===== src/rtl/piso_pkg.sv =====
// Shared definitions for the parallel-in/serial-out serializer.
//  - state_t / ST_IDLE / ST_SHIFT : FSM state encoding
//  - CNT_W()                      : width of the bit counter for a given word width
package piso_pkg;

    typedef logic state_t;

    localparam state_t ST_IDLE  = 1'b0;
    localparam state_t ST_SHIFT = 1'b1;

    // Counter must hold WIDTH-1; WIDTH is at least 2 so this is never zero.
    function automatic int CNT_W(input int width);
        return $clog2(width);
    endfunction

endpackage


===== src/rtl/piso_serializer_if.sv =====
// Load/serial bundle of the serializer.
//  master : word producer / serial consumer side (drives load_valid, load_data,
//           shift_en, ser_in; observes ready and the serial outputs)
//  slave  : the serializer itself
// WIDTH here must match the WIDTH of the piso_serializer bound to it.
interface piso_serializer_if #(
    parameter int WIDTH = 8
);
    logic             load_valid;
    logic             load_ready;
    logic [WIDTH-1:0] load_data;
    logic             shift_en;
    logic             ser_in;
    logic             ser_out;
    logic             ser_valid;
    logic             frame_first;
    logic             frame_last;
    logic             busy;

    modport master (
        output load_valid, load_data, shift_en, ser_in,
        input  load_ready, ser_out, ser_valid, frame_first, frame_last, busy
    );

    modport slave (
        input  load_valid, load_data, shift_en, ser_in,
        output load_ready, ser_out, ser_valid, frame_first, frame_last, busy
    );
endinterface


===== src/rtl/piso_bitcnt.sv =====
// Shift register plus remaining-bit counter of the serializer.
//  clk, rst_n    : clock, asynchronous active-low reset
//  load_i        : capture load_data_i and restart the count at WIDTH-1
//  dec_i         : shift one position (fill from ser_in_i) and count down
//  load_data_i   : parallel word
//  ser_in_i      : fill bit entering the vacated end
//  out_bit_o     : bit currently at the output end of the register
//  zero_o        : counter is 0 (last bit of the frame is on the output)
//  full_o        : counter is WIDTH-1 (first bit of the frame is on the output)
module piso_bitcnt
    import piso_pkg::*;
#(
    parameter int WIDTH     = 8,
    parameter bit MSB_FIRST = 1'b1
) (
    input  logic             clk,
    input  logic             rst_n,
    input  logic             load_i,
    input  logic             dec_i,
    input  logic [WIDTH-1:0] load_data_i,
    input  logic             ser_in_i,
    output logic             out_bit_o,
    output logic             zero_o,
    output logic             full_o
);
    localparam int            CW       = CNT_W(WIDTH);
    localparam logic [CW-1:0] CNT_MAX  = CW'(WIDTH - 1);
    localparam logic [CW-1:0] CNT_ZERO = {CW{1'b0}};
    localparam logic [CW-1:0] CNT_ONE  = {{(CW-1){1'b0}}, 1'b1};

    logic [WIDTH-1:0] sr_q;
    logic [WIDTH-1:0] sr_d;
    logic [CW-1:0]    cnt_q;
    logic [CW-1:0]    cnt_d;

    // Next register/counter value: a load wins over a shift so the last-bit
    // cycle can both emit its bit and take the next word with no gap.
    always_comb begin
        sr_d  = sr_q;
        cnt_d = cnt_q;
        if (load_i) begin
            sr_d  = load_data_i;
            cnt_d = CNT_MAX;
        end else if (dec_i) begin
            if (MSB_FIRST) begin
                sr_d = {sr_q[WIDTH-2:0], ser_in_i};
            end else begin
                sr_d = {ser_in_i, sr_q[WIDTH-1:1]};
            end
            // Shifting out the last bit leaves the count parked at zero.
            if (cnt_q == CNT_ZERO) begin
                cnt_d = CNT_ZERO;
            end else begin
                cnt_d = cnt_q - CNT_ONE;
            end
        end else begin
            sr_d  = sr_q;
            cnt_d = cnt_q;
        end
    end

    // Register and counter state.
    always_ff @(posedge clk or negedge rst_n) begin
        if (!rst_n) begin
            sr_q  <= {WIDTH{1'b0}};
            cnt_q <= CNT_ZERO;
        end else begin
            sr_q  <= sr_d;
            cnt_q <= cnt_d;
        end
    end

    assign out_bit_o = MSB_FIRST ? sr_q[WIDTH-1] : sr_q[0];
    assign zero_o    = (cnt_q == CNT_ZERO);
    assign full_o    = (cnt_q == CNT_MAX);

endmodule


===== src/rtl/piso_serializer.sv =====
// Parallel-in/serial-out serializer with valid/ready load, stall and framing.
//  clk    : rising-edge clock
//  rst_n  : asynchronous active-low reset
//  bus    : piso_serializer_if.slave
//           load_valid/load_ready/load_data : word handshake
//           shift_en  : 1 advances one bit per clock, 0 freezes the frame
//           ser_in    : cascade fill bit
//           ser_out, ser_valid, frame_first, frame_last, busy : serial side
// Serial outputs decode registered state only; load_ready alone also
// depends on shift_en so a word can be taken on the last-bit cycle.
module piso_serializer
    import piso_pkg::*;
#(
    parameter int WIDTH      = 8,
    parameter bit MSB_FIRST  = 1'b1,
    parameter bit IDLE_LEVEL = 1'b0
) (
    input  logic               clk,
    input  logic               rst_n,
    piso_serializer_if.slave   bus
);
    state_t state_q;
    state_t state_d;

    logic out_bit_s;
    logic cnt_zero_s;
    logic cnt_full_s;
    logic load_ready_s;
    logic accept_s;
    logic advance_s;
    logic ser_out_s;
    logic ser_valid_s;
    logic frame_first_s;
    logic frame_last_s;

    piso_bitcnt #(
        .WIDTH     (WIDTH),
        .MSB_FIRST (MSB_FIRST)
    ) u_bitcnt (
        .clk         (clk),
        .rst_n       (rst_n),
        .load_i      (accept_s),
        .dec_i       (advance_s),
        .load_data_i (bus.load_data),
        .ser_in_i    (bus.ser_in),
        .out_bit_o   (out_bit_s),
        .zero_o      (cnt_zero_s),
        .full_o      (cnt_full_s)
    );

    // Handshake decode: ready in IDLE, or while the last bit leaves this cycle.
    always_comb begin
        load_ready_s = 1'b0;
        if (state_q == ST_IDLE) begin
            load_ready_s = 1'b1;
        end else if (cnt_zero_s && bus.shift_en) begin
            load_ready_s = 1'b1;
        end else begin
            load_ready_s = 1'b0;
        end
        accept_s  = bus.load_valid && load_ready_s;
        advance_s = (state_q == ST_SHIFT) && bus.shift_en;
    end

    // FSM state register.
    always_ff @(posedge clk or negedge rst_n) begin
        if (!rst_n) begin
            state_q <= ST_IDLE;
        end else begin
            state_q <= state_d;
        end
    end

    // FSM next state.
    always_comb begin
        state_d = state_q;
        case (state_q)
            ST_IDLE: begin
                if (accept_s) begin
                    state_d = ST_SHIFT;
                end else begin
                    state_d = ST_IDLE;
                end
            end
            ST_SHIFT: begin
                if (advance_s && cnt_zero_s) begin
                    state_d = accept_s ? ST_SHIFT : ST_IDLE;
                end else begin
                    state_d = ST_SHIFT;
                end
            end
            default: begin
                state_d = ST_IDLE;
            end
        endcase
    end

    // FSM outputs, decoded from registered state and counter only.
    always_comb begin
        ser_out_s     = IDLE_LEVEL;
        ser_valid_s   = 1'b0;
        frame_first_s = 1'b0;
        frame_last_s  = 1'b0;
        case (state_q)
            ST_SHIFT: begin
                ser_out_s     = out_bit_s;
                ser_valid_s   = 1'b1;
                frame_first_s = cnt_full_s;
                frame_last_s  = cnt_zero_s;
            end
            ST_IDLE: begin
                ser_out_s     = IDLE_LEVEL;
                ser_valid_s   = 1'b0;
                frame_first_s = 1'b0;
                frame_last_s  = 1'b0;
            end
            default: begin
                ser_out_s     = IDLE_LEVEL;
                ser_valid_s   = 1'b0;
                frame_first_s = 1'b0;
                frame_last_s  = 1'b0;
            end
        endcase
    end

    assign bus.load_ready  = load_ready_s;
    assign bus.ser_out     = ser_out_s;
    assign bus.ser_valid   = ser_valid_s;
    assign bus.frame_first = frame_first_s;
    assign bus.frame_last  = frame_last_s;
    assign bus.busy        = ser_valid_s;

endmodule


===== src/flat_wrapper.sv =====
// flat-port wrapper written by rule: the top's interface ports become plain ports
module piso_serializer_flat import piso_pkg::*;
#(
    parameter int WIDTH      = 8,
    parameter bit MSB_FIRST  = 1'b1,
    parameter bit IDLE_LEVEL = 1'b0
)
  (clk, rst_n, bus_load_valid, bus_load_data, bus_shift_en, bus_ser_in, bus_load_ready, bus_ser_out, bus_ser_valid, bus_frame_first, bus_frame_last, bus_busy);
  piso_serializer_if #(.WIDTH(WIDTH)) bus_i ();
  input  logic clk;
  input  logic rst_n;
  input wire logic [$bits(bus_i.load_valid)-1:0] bus_load_valid;
  input wire logic [$bits(bus_i.load_data)-1:0] bus_load_data;
  input wire logic [$bits(bus_i.shift_en)-1:0] bus_shift_en;
  input wire logic [$bits(bus_i.ser_in)-1:0] bus_ser_in;
  output wire logic [$bits(bus_i.load_ready)-1:0] bus_load_ready;
  output wire logic [$bits(bus_i.ser_out)-1:0] bus_ser_out;
  output wire logic [$bits(bus_i.ser_valid)-1:0] bus_ser_valid;
  output wire logic [$bits(bus_i.frame_first)-1:0] bus_frame_first;
  output wire logic [$bits(bus_i.frame_last)-1:0] bus_frame_last;
  output wire logic [$bits(bus_i.busy)-1:0] bus_busy;
  assign bus_i.load_valid = bus_load_valid;
  assign bus_i.load_data = bus_load_data;
  assign bus_i.shift_en = bus_shift_en;
  assign bus_i.ser_in = bus_ser_in;
  assign bus_load_ready = bus_i.load_ready;
  assign bus_ser_out = bus_i.ser_out;
  assign bus_ser_valid = bus_i.ser_valid;
  assign bus_frame_first = bus_i.frame_first;
  assign bus_frame_last = bus_i.frame_last;
  assign bus_busy = bus_i.busy;
  piso_serializer #(.WIDTH(WIDTH), .MSB_FIRST(MSB_FIRST), .IDLE_LEVEL(IDLE_LEVEL)) u_core (.clk(clk), .rst_n(rst_n), .bus(bus_i));
endmodule

===== config.mk =====
export PLATFORM = ihp-sg13g2
export DESIGN_NAME = piso_serializer_flat
export DESIGN_NICKNAME = d
export VERILOG_FILES = /design/src/rtl/piso_pkg.sv /design/src/rtl/piso_serializer_if.sv /design/src/rtl/piso_bitcnt.sv /design/src/rtl/piso_serializer.sv /design/src/flat_wrapper.sv
export SDC_FILE = /design/constraint.sdc
export NUM_CORES = 1
export LEC_CHECK = 0
export BUFFER_PORTS_ARGS = -buffer_cell sg13g2_buf_2
export CAP_MARGIN = 20
export CORE_AREA = 18 18 81 84
export CTS_CLUSTER_SIZE = 5
export DETAILED_ROUTE_END_ITERATION = 6
export DIE_AREA = 0 0 99 102
export PLACE_DENSITY = 0.52
export SYNTH_ARGS = -nofsm -noshare
export SYNTH_HDL_FRONTEND = slang
export SYNTH_SLANG_ARGS = --single-unit

===== constraint.sdc =====
create_clock -name clk -period 0.8 [get_ports clk]
set_input_delay 0.04 -clock clk [delete_from_list [all_inputs] [get_ports clk]]
set_output_delay 0.04 -clock clk [all_outputs]
set_load 0.01 [all_outputs]

==> impl_metrics.env, run 1 <==
export IMPL_synthToLayoutAreaGrowth_pct=30.5
export IMPL_ir_drop_mv=10.0
export IMPL_cap_violations=0
export IMPL_root_buffer="buf_2"
export IMPL_grt_util_metal2_pct=7.19
export IMPL_yosys_area_share_simple_pct=13.0
export IMPL_die_h_um=102
export IMPL_antenna_cells=0
export IMPL_synth_cell_types=20
export IMPL_synth_most_common_cell="dfrbpq_1"
export IMPL_grt_util_metal3_pct=5.13
export IMPL_synth_top_area_cell="dfrbpq_1"
export IMPL_cts_sinks=12
export IMPL_critPathLaunch="u_core.u_bitcnt.cnt_q[0]"
export IMPL_synth_xor_area_share_pct=1.37
export IMPL_final_setup_worst_slack_ns=-0.0324
export IMPL_drt_first_pass_iters=4
export IMPL_worstSkewPairLatency_ns=0.17
export IMPL_synth_warning_count=1
export IMPL_skew_ns=0.00789
export IMPL_antenna_found_initial=0
export IMPL_syn_num_nets=76
export IMPL_dpl_instance_area_mm2=0.00131
export IMPL_required_ns=0.86
export IMPL_drv_fanout=0
export IMPL_grt_max_degree=9
export IMPL_synth_common_cells="dfrbpq_1, inv_1, a22oi_1, o21ai_1, and2_1"
export IMPL_post_dp_hpwl_um=1610
export IMPL_ctsHoldBuffers=0
export IMPL_path_clk_slew_ns=0.07
export IMPL_synth_comb_area_leader="compound AO/OA/AOI/OAI gates"
export IMPL_top_usage_layer="Metal2"
export IMPL_drive_gt1_share_pct=40.0
export IMPL_clk_path_buf_depth=2
export IMPL_avgSynthCellArea_um2=16.9
export IMPL_synth_seq_cells=12
export IMPL_place_congestion=0.479
export IMPL_p_per_area_mw_per_mm2=1620
export IMPL_synth_area_leaders="dfrbpq_1, a22oi_1, o21ai_1, inv_1, and2_1"
export IMPL_vias_per_cell=5.52
export IMPL_rsz0062_at_grt="yes"
export IMPL_leakage_nw=167
export IMPL_ios=19
export IMPL_finalCritPeriodShare_pct=104
export IMPL_start_util_pct=26.5
export IMPL_min_from="bus_load_data[3]"
export IMPL_die_w_um=99
export IMPL_hold_class="in2reg"
export IMPL_grt_pass1_wl_um=3330
export IMPL_power_total_mw=2.24
export IMPL_route_vias_total=524
export IMPL_finalCriticalPeriod_ns=0.832
export IMPL_worstMarginPinSlew_ns=0.169
export IMPL_grt_total_usage_pct=3.04
export IMPL_syn_area_mm2=0.00106
export IMPL_synth_top_area_share_pct=55.3
export IMPL_drtAntennaViolNets=0
export IMPL_start_kind="register"
export IMPL_end_kind="register"
export IMPL_final_area_mm2=0.00139
export IMPL_slew_headroom_pct=93.2
export IMPL_syn_inst=63
export IMPL_wl_per_cell_um=21.7
export IMPL_grt_metal4_usage_pct=0
export IMPL_muxShareOfSynthArea_pct=0
export IMPL_violations="setup timing"
export IMPL_taps=0
export IMPL_dieArea_mm2=0.0101
export IMPL_cts_buffers=3
export IMPL_drt_iter0_drc=38
export IMPL_core_mm2=0.00401
export IMPL_fmaxAchievable_ghz=1.20
export IMPL_status="complete, but fails checks"
export IMPL_cts_tree="done"
export IMPL_critical_path_class="reg2reg"
export IMPL_hold_viol_final=0
export IMPL_grt_overflow=0
export IMPL_cp_max_fo=8
export IMPL_drv_slew=0
export IMPL_cp_arrival_ns=0.89
export IMPL_synth_ff_type="dfrbpq_1"
export IMPL_ys_seq_area_share_pct=55.3
export IMPL_finalWirelength_um=2060
export IMPL_grt_pass1_vias=596
export IMPL_port_buffer_count=18
export IMPL_r2r_start="u_core.u_bitcnt.cnt_q[0]"
export IMPL_rows=17
export IMPL_drc=0
export IMPL_htreeDepth=1
export IMPL_setup_viol=11
export IMPL_synth_compound_area_share_pct=23.2
export IMPL_nNetsFinal=109
[cell families (layout without fill, tap and decap cells)]
group | count (synthesis) | count (layout)
AOI/OAI and AO/OA | 24 | 24
and+or+nand+nor | 13 | 13
buffers and inverters | 13 | 45
xor gates and xnor gates | 1 | 1
DFF | 12 | 12
[sequential cells by signal, indices dropped and copies added (netlist names)]
signal and cells:
u_core.u_bitcnt.sr_q 8, u_core.state_q 1, u_core.u_bitcnt.cnt_q 3
[timing repair]
action / in CTS / in global routing
pin swaps: 11 / 4
setup buffers: 4 / 0
resized for setup: 3 / 2
setup endpoints to repair: 11 / 14
[per-layer routing]
metal | vias up | wire length (µm)
Metal1 | 293 | -
Metal2 | 227 | 1050
Metal3 | 4 | 998
Metal4 | 0 | 10
Metal5 | - | 0
[cell type report]
| class | count | area (µm²) |
|---|---|---|
| clock buffers | 4 | 34.5 |
| fillers | 286 | 2620 |
| inverters | 11 | 59.9 |
| multi-input cells | 38 | 403 |
| flip-flops and latches | 12 | 595 |
| repair buffers | 30 | 296 |
[worst max-delay path, stage by stage (launching register included)]
cell and delay, ns:
dfrbpq_2 0.20, nor3_2 0.13, buf_1 0.11, a21oi_2 0.12
a22oi_1 0.13, o21ai_1 0.06
[through the flow]
stage               setup TNS (ns)  utilization [%]  hold slack (ns)  std cells  worst slack [ns]
global route                 -1.01             34.6           0.0171         95            -0.110
global placement          -0.00470             32.6            0.212         88          -0.00470
floorplan                  -0.0789                -            0.137         63           -0.0147
CTS                         -0.201             34.7           0.0288         96           -0.0339
finish                      -0.235             34.6           0.0346         95           -0.0324
detailed placement          -0.204             32.6            0.212         88           -0.0322
[power by group]
| group | internal (mW) | switching (mW) |
|---|---|---|
| registers | 1.18 | 0.0839 |
| logic | 0.396 | 0.377 |
| clock network | 0.0888 | 0.116 |
[worst paths after layout]
| path | end | slack [ns] | depth (start not counted) |
|---|---|---|---|
| worst max-delay path | u_core.u_bitcnt.sr_q[5] | -0.03 | 5 |
| worst min-delay path | u_core.u_bitcnt.sr_q[3] | 0.03 | 3 |
| worst max register to register | u_core.u_bitcnt.sr_q[5] | -0.03 | 5 |
| worst min register to register | u_core.u_bitcnt.sr_q[3] | 0.33 | 2 |
| max in group asynchronous | u_core.u_bitcnt.sr_q[6] | 0.52 | 2 |
| min in group asynchronous | u_core.u_bitcnt.cnt_q[0] | 0.11 | 1 |
[cells in the final DEF (no fill, tap or decap), drive strengths merged, types with 3 or more instances in the layout]
cell type	count
nand2	3
and2	3
o21ai	10
inv	11
buf	34
dfrbpq	12
a21oi	3
a22oi	10
(Power assumes the default switching activity.)
==> run 2, diff against run 1 <==
- ABC_AREA: default -> 1
- CTS_CLUSTER_DIAMETER: default -> 120
- PLACE_DENSITY: 0.52 -> 0.61
==> run 2 against run 1 <==
Against the previous run:
- the flow still finishes with violations (setup timing)
- worst setup slack gained 0.0054 ns
- cell count grew 44%
- via count grew 28%
- clock skew shrank 0.0068 ns
- sequential power is essentially flat
- global-route usage grew 0.70 points
- power grew 13%
- utilization grew 8.6 points
- sequential cell count is the same
- die area is the same
- critical path depth is the same
- critical endpoint is now bus_frame_first
- highest routed layer unchanged
==> impl_metrics.env, run 2 <==
export IMPL_synth_area_leaders="dfrbpq_1, nand2_1, nand3_1, inv_1, buf_16"
export IMPL_grt_overflow=0
export IMPL_drive_gt1_share_pct=33.6
export IMPL_finalWirelength_um=2490
export IMPL_path_clk_slew_ns=0.07
export IMPL_synth_most_common_cell="nand2_1"
export IMPL_vias_per_cell=4.88
export IMPL_cp_arrival_ns=0.79
export IMPL_ios=19
export IMPL_antenna_found_initial=0
export IMPL_largest_reg_flops=8
export IMPL_slew_headroom_pct=93.8
export IMPL_worstSkewPairLatency_ns=0.17
export IMPL_rsz0062_at_grt="yes"
export IMPL_fmaxAchievable_ghz=1.21
export IMPL_skew_ns=0.00111
export IMPL_setup_viol=10
export IMPL_cts_buffers=3
export IMPL_syn_num_nets=114
export IMPL_status="complete, but fails checks"
export IMPL_start_kind="register"
export IMPL_finalCritPeriodShare_pct=103
export IMPL_route_vias_total=669
export IMPL_rows=17
export IMPL_final_common_cell="nand2_1"
export IMPL_end_kind="output pin"
export IMPL_final_setup_worst_slack_ns=-0.0269
export IMPL_ctsHoldBuffers=0
export IMPL_hold_viol_final=0
export IMPL_syn_area_mm2=0.00138
export IMPL_dieArea_mm2=0.0101
export IMPL_cts_sinks=12
export IMPL_synth_ff_type="dfrbpq_1"
export IMPL_violations="setup timing"
export IMPL_place_congestion=0.494
export IMPL_ir_drop_mv=17.2
export IMPL_taps=0
export IMPL_synth_seq_cells=12
export IMPL_drv_fanout=0
export IMPL_grt_pass1_vias=735
export IMPL_cp_max_fo=2
export IMPL_start_util_pct=34.5
export IMPL_drt_first_pass_iters=4
export IMPL_cap_violations=0
export IMPL_synth_cell_types=15
export IMPL_reg_top3="u_core.u_bitcnt.sr_q: 8 flops, u_core.u_bitcnt.cnt_q: 3 flops, u_core.state_q: 1 flops"
export IMPL_post_dp_hpwl_um=1950
export IMPL_finalCriticalPeriod_ns=0.827
export IMPL_grt_total_usage_pct=3.73
export IMPL_ys_seq_area_share_pct=42.5
export IMPL_cts_tree="done"
export IMPL_root_buffer="buf_2"
export IMPL_drc=0
export IMPL_clk_path_buf_depth=2
export IMPL_wl_per_cell_um=18.2
export IMPL_synth_top_area_cell="dfrbpq_1"
export IMPL_antenna_cells=0
export IMPL_grt_pass1_wl_um=4200
export IMPL_synthToLayoutAreaGrowth_pct=25.3
export IMPL_drv_slew=0
export IMPL_die_h_um=102
export IMPL_leakage_nw=148
export IMPL_synth_warning_count=1
export IMPL_avgSynthCellArea_um2=13.7
export IMPL_p_per_area_mw_per_mm2=1470
export IMPL_drt_iter0_drc=36
export IMPL_htreeDepth=1
export IMPL_nNetsFinal=151
export IMPL_core_mm2=0.00401
export IMPL_critical_path_class="reg2out"
export IMPL_dpl_instance_area_mm2=0.00158
export IMPL_drtAntennaViolNets=0
export IMPL_final_area_mm2=0.00173
export IMPL_hold_class="in2reg"
export IMPL_worstMarginPinSlew_ns=0.156
export IMPL_place_ws_ns=-0.0339
export IMPL_synth_common_cells="nand2_1, inv_1, nand3_1, dfrbpq_1"
export IMPL_top_register="u_core.u_bitcnt.sr_q"
export IMPL_layout_common_cells="nand2_1, buf_2, inv_1"
export IMPL_syn_inst=101
export IMPL_port_buffer_count=18
export IMPL_synth_top_area_share_pct=42.5
export IMPL_grt_max_degree=9
export IMPL_required_ns=0.76
export IMPL_die_w_um=99
run 2: cell types whose count changed after synthesis, sizes merged, moves of 2 or more:
cell and change:
nand2 +30, nand3 +17, inv +12, a22oi -9, o21ai -7, buf +4
and2 -3, a21oi -2
run 2: cell families (layout without fill, tap and decap cells):
| group | Yosys count | after routing | synth area share (%) |
|---|---|---|---|
| simple gates | 55 | 55 | 32.3 |
| flops | 12 | 12 | 42.5 |
| buf+inv | 29 | 65 | 21.8 |
| compound gates | 5 | 5 | 3.41 |
run 2: stage by stage:
step | std cells | util (%) | TNS, ns | hold WS [ns] | power [mW]
6_report | 137 | 43.2 | -0.165 | 0.0439 | 2.54
3_3_place_gp | 130 | 39.3 | -0.0779 | 0.230 | 2.09
4_1_cts | 134 | 41.0 | -0.329 | 0.0372 | 2.39
2_1_floorplan | 101 | - | 0 | 0.137 | 1.83
5_1_grt | 137 | 43.2 | -1.38 | 0.0311 | 2.73
3_5_place_dp | 130 | 39.3 | -0.162 | 0.231 | 2.11
run 2: worst paths after layout:
path	start	end	depth (start not counted)	slack, ns
hold / removal	bus_load_valid	u_core.state_q	3	0.04
setup reg to reg	u_core.u_bitcnt.cnt_q[1]	u_core.u_bitcnt.sr_q[5]	8	-0.02
min in group asynchronous	rst_n	u_core.u_bitcnt.sr_q[4]	1	0.11
hold reg to reg	u_core.u_bitcnt.sr_q[7]	u_core.u_bitcnt.sr_q[7]	2	0.30
setup / recovery	u_core.u_bitcnt.cnt_q[1]	bus_frame_first	5	-0.03
max in group asynchronous	rst_n	u_core.u_bitcnt.cnt_q[0]	2	0.51
run 2: cell type report:
| cell class | instances | area (µm²) |
|---|---|---|
| Fill cell | 280 | 2280 |
| Sequential cell | 12 | 593 |
| Multi-Input combinational cell | 60 | 515 |
| Timing Repair Buffer | 38 | 432 |
| Inverter | 23 | 158 |
| Clock buffer | 4 | 34.5 |
run 2: where the power goes:
| group | switching, mW | internal, mW |
|---|---|---|
| Sequential | 0.0940 | 1.18 |
| Clock | 0.130 | 0.0892 |
| Combinational | 0.494 | 0.554 |
| Total | 0.718 | 1.82 |
run 2: critical path: stages, from the launching register on:
cell	delay, ns
dfrbpq_2	0.21
buf_1	0.09
buf_8	0.08
nand2_2	0.05
nor3_2	0.09
buf_2	0.10
run 2: repair_timing:
| action | in CTS | in global routing |
|---|---|---|
| pin swaps | 1 | 3 |
| endpoints found under the setup margin | 11 | 14 |
| resized for setup | 6 | 12 |
| cloned | 0 | 0 |
| setup buffers | 0 | 3 |
run 2: per-layer routing:
layer	track usage, %	vias up	routed length, µm
Metal5	0	-	0
Metal4	0	0	20
Metal3	5.95	4	1120
Metal2	9.31	281	1360
Metal1	-	384	-
==> run 3, diff against run 2 <==
==> constraint.sdc (replaced) <==
create_clock -name clk -period 0.8 [get_ports clk]
set_input_delay 0.24 -clock clk [delete_from_list [all_inputs] [get_ports clk]]
set_output_delay 0.24 -clock clk [all_outputs]
set_load 0.01 [all_outputs]
==> run 3 against run 2 <==
Against the previous run:
- the flow still finishes with violations (setup timing)
- global-route usage rose by 0.083 points
- worst hold slack improved by 0.26 ns
- worst setup slack got worse by 0.14 ns
- maximum frequency fell by 15%
- critical path type unchanged
- critical endpoint is now bus_load_ready
- largest power group unchanged
==> impl_metrics.env, run 3 (synthesis results as in run 2) <==
export IMPL_status="complete, but fails checks"
export IMPL_violations="setup timing"
export IMPL_ir_drop_mv=9.96
export IMPL_holdPathEnd="u_core.u_bitcnt.sr_q[6]"
export IMPL_dieArea_mm2=0.0101
export IMPL_wl_metal2_um=1350
export IMPL_layout_common_cells="nand2_1, buf_2, inv_1, nand3_1, buf_1"
export IMPL_cts_buffers=3
export IMPL_root_buffer="buf_2"
export IMPL_worstMarginPinSlew_ns=0.148
export IMPL_start_util_pct=34.5
export IMPL_critPathLaunch="u_core.u_bitcnt.cnt_q[1]"
export IMPL_finalCriticalPeriod_ns=0.968
export IMPL_path_cells="nor2_2, nand3_1, nand2_2, buf_8, buf_8"
export IMPL_cts_sinks=12
export IMPL_top_register="u_core.u_bitcnt.sr_q"
export IMPL_drtAntennaViolNets=0
export IMPL_grt_overflow=0
export IMPL_largest_reg_flops=8
export IMPL_wl_metal4_um=2
export IMPL_ios=19
export IMPL_taps=0
export IMPL_nNetsFinal=159
export IMPL_cp_common_cell="buf_8"
export IMPL_critical_path_class="reg2out"
export IMPL_synthToLayoutAreaGrowth_pct=33.3
export IMPL_die_h_um=102
export IMPL_fin_cells=144
export IMPL_reg2reg_depth=9
export IMPL_core_mm2=0.00401
export IMPL_worstSkewPairLatency_ns=0.17
export IMPL_grt_pass1_vias=771
export IMPL_grt_pass1_wl_um=4320
export IMPL_antenna_cells=0
export IMPL_finalCritPeriodShare_pct=121
export IMPL_htreeDepth=1
export IMPL_place_inst=136
export IMPL_reg2reg_slack_ns=-0.14
export IMPL_crit_buf_inv=2
export IMPL_slew_headroom_pct=94.1
export IMPL_place_congestion=0.503
export IMPL_final_setup_worst_slack_ns=-0.168
export IMPL_min_from="u_core.u_bitcnt.sr_q[6]"
export IMPL_finalWirelength_um=2520
export IMPL_end_kind="output pin"
export IMPL_antenna_found_initial=0
export IMPL_drive_gt1_share_pct=35.4
export IMPL_reg_top3="u_core.u_bitcnt.sr_q: 8 flops, u_core.u_bitcnt.cnt_q: 3 flops, u_core.state_q: 1 flops"
export IMPL_final_core_util_pct=46.0
export IMPL_fmaxAchievable_ghz=1.03
export IMPL_start_kind="register"
export IMPL_skew_ns=0.00719
export IMPL_crit_family="simple AND/OR/NAND/NOR gates"
export IMPL_hold_viol_final=0
export IMPL_final_common_cell="nand2_1"
export IMPL_cts_tree="done"
export IMPL_final_area_mm2=0.00184
export IMPL_p_per_area_mw_per_mm2=1400
export IMPL_dpl_instance_area_mm2=0.00165
export IMPL_hold_path_cell_count=2
export IMPL_setup_viol=17
export IMPL_cpPeakStageDelay_ns=0.20
export IMPL_path_clk_slew_ns=0.06
export IMPL_hold_class="reg2reg"
export IMPL_place_ws_ns=-0.138
export IMPL_port_buffer_count=18
export IMPL_cp_max_fo=2
export IMPL_drv_slew=0
export IMPL_drt_iter0_drc=52
export IMPL_wl_metal3_um=1170
export IMPL_critPathSlowestCell="dfrbpq_2"
export IMPL_route_vias_total=697
export IMPL_die_w_um=99
export IMPL_drv_fanout=0
export IMPL_drc=0
export IMPL_wl_per_cell_um=17.5
export IMPL_tns_ns=-1.80
export IMPL_rows=17
export IMPL_cp_arrival_ns=0.73
export IMPL_clk_path_buf_depth=2
export IMPL_rsz0062_at_grt="yes"
export IMPL_drt_first_pass_iters=4
export IMPL_grt_max_degree=9
export IMPL_r2r_start="u_core.u_bitcnt.cnt_q[1]"
export IMPL_post_dp_hpwl_um=1980
export IMPL_required_ns=0.56
export IMPL_grt_total_usage_pct=3.82
export IMPL_vias_per_cell=4.84
export IMPL_leakage_nw=146
export IMPL_r2r_end="u_core.u_bitcnt.sr_q[4]"
export IMPL_cap_violations=0
==> run 3: tightest hold or removal path: stages (launching register included) <==
cell      delay, ns
dfrbpq_1       0.19
nand2_1        0.04
nand2_1        0.04
==> run 3: final cells by class <==
type	count	area, µm²
Fill cell	259	2170
Sequential cell	12	593
Timing Repair Buffer	46	548
Multi-Input combinational cell	60	519
Inverter	23	156
Clock buffer	3	27.2
==> run 3: what timing repair did <==
item / 4_1_cts / 5_1_grt
endpoints found under the hold margin: 0 / 0
hold buffers: 0 / 0
pin swaps: 2 / 2
resized for setup: 11 / 11
setup buffers: 5 / 0
endpoints found under the setup margin: 17 / 18
==> run 3: how the worst max path moves through the flow <==
stage | cells past startpoint | endpoint
global route | 9 | u_core.u_bitcnt.sr_q[4]
CTS | 5 | bus_load_ready
detailed placement | 7 | u_core.u_bitcnt.sr_q[2]
global placement | 8 | u_core.u_bitcnt.cnt_q[0]
finish | 5 | bus_load_ready
floorplan | 8 | u_core.u_bitcnt.cnt_q[0]
==> run 3: layer usage <==
layer,share of wire [%],GRT usage (%)
Metal2,53,8.98
Metal3,46,6.50
Metal4,0.079,0
Metal5,0,0
==> run 3: power breakdown <==
part / internal (mW) / switching [mW]
Combinational: 0.603 / 0.521
Clock: 0.0751 / 0.118
Sequential: 1.18 / 0.0859
Total: 1.86 / 0.726
==> run 3: per-stage QoR <==
step	power [mW]	hold slack (ns)
2_1_floorplan	1.83	0.270
3_3_place_gp	2.14	0.283
3_5_place_dp	2.15	0.285
4_1_cts	2.48	0.305
5_1_grt	2.77	0.299
6_report	2.59	0.300
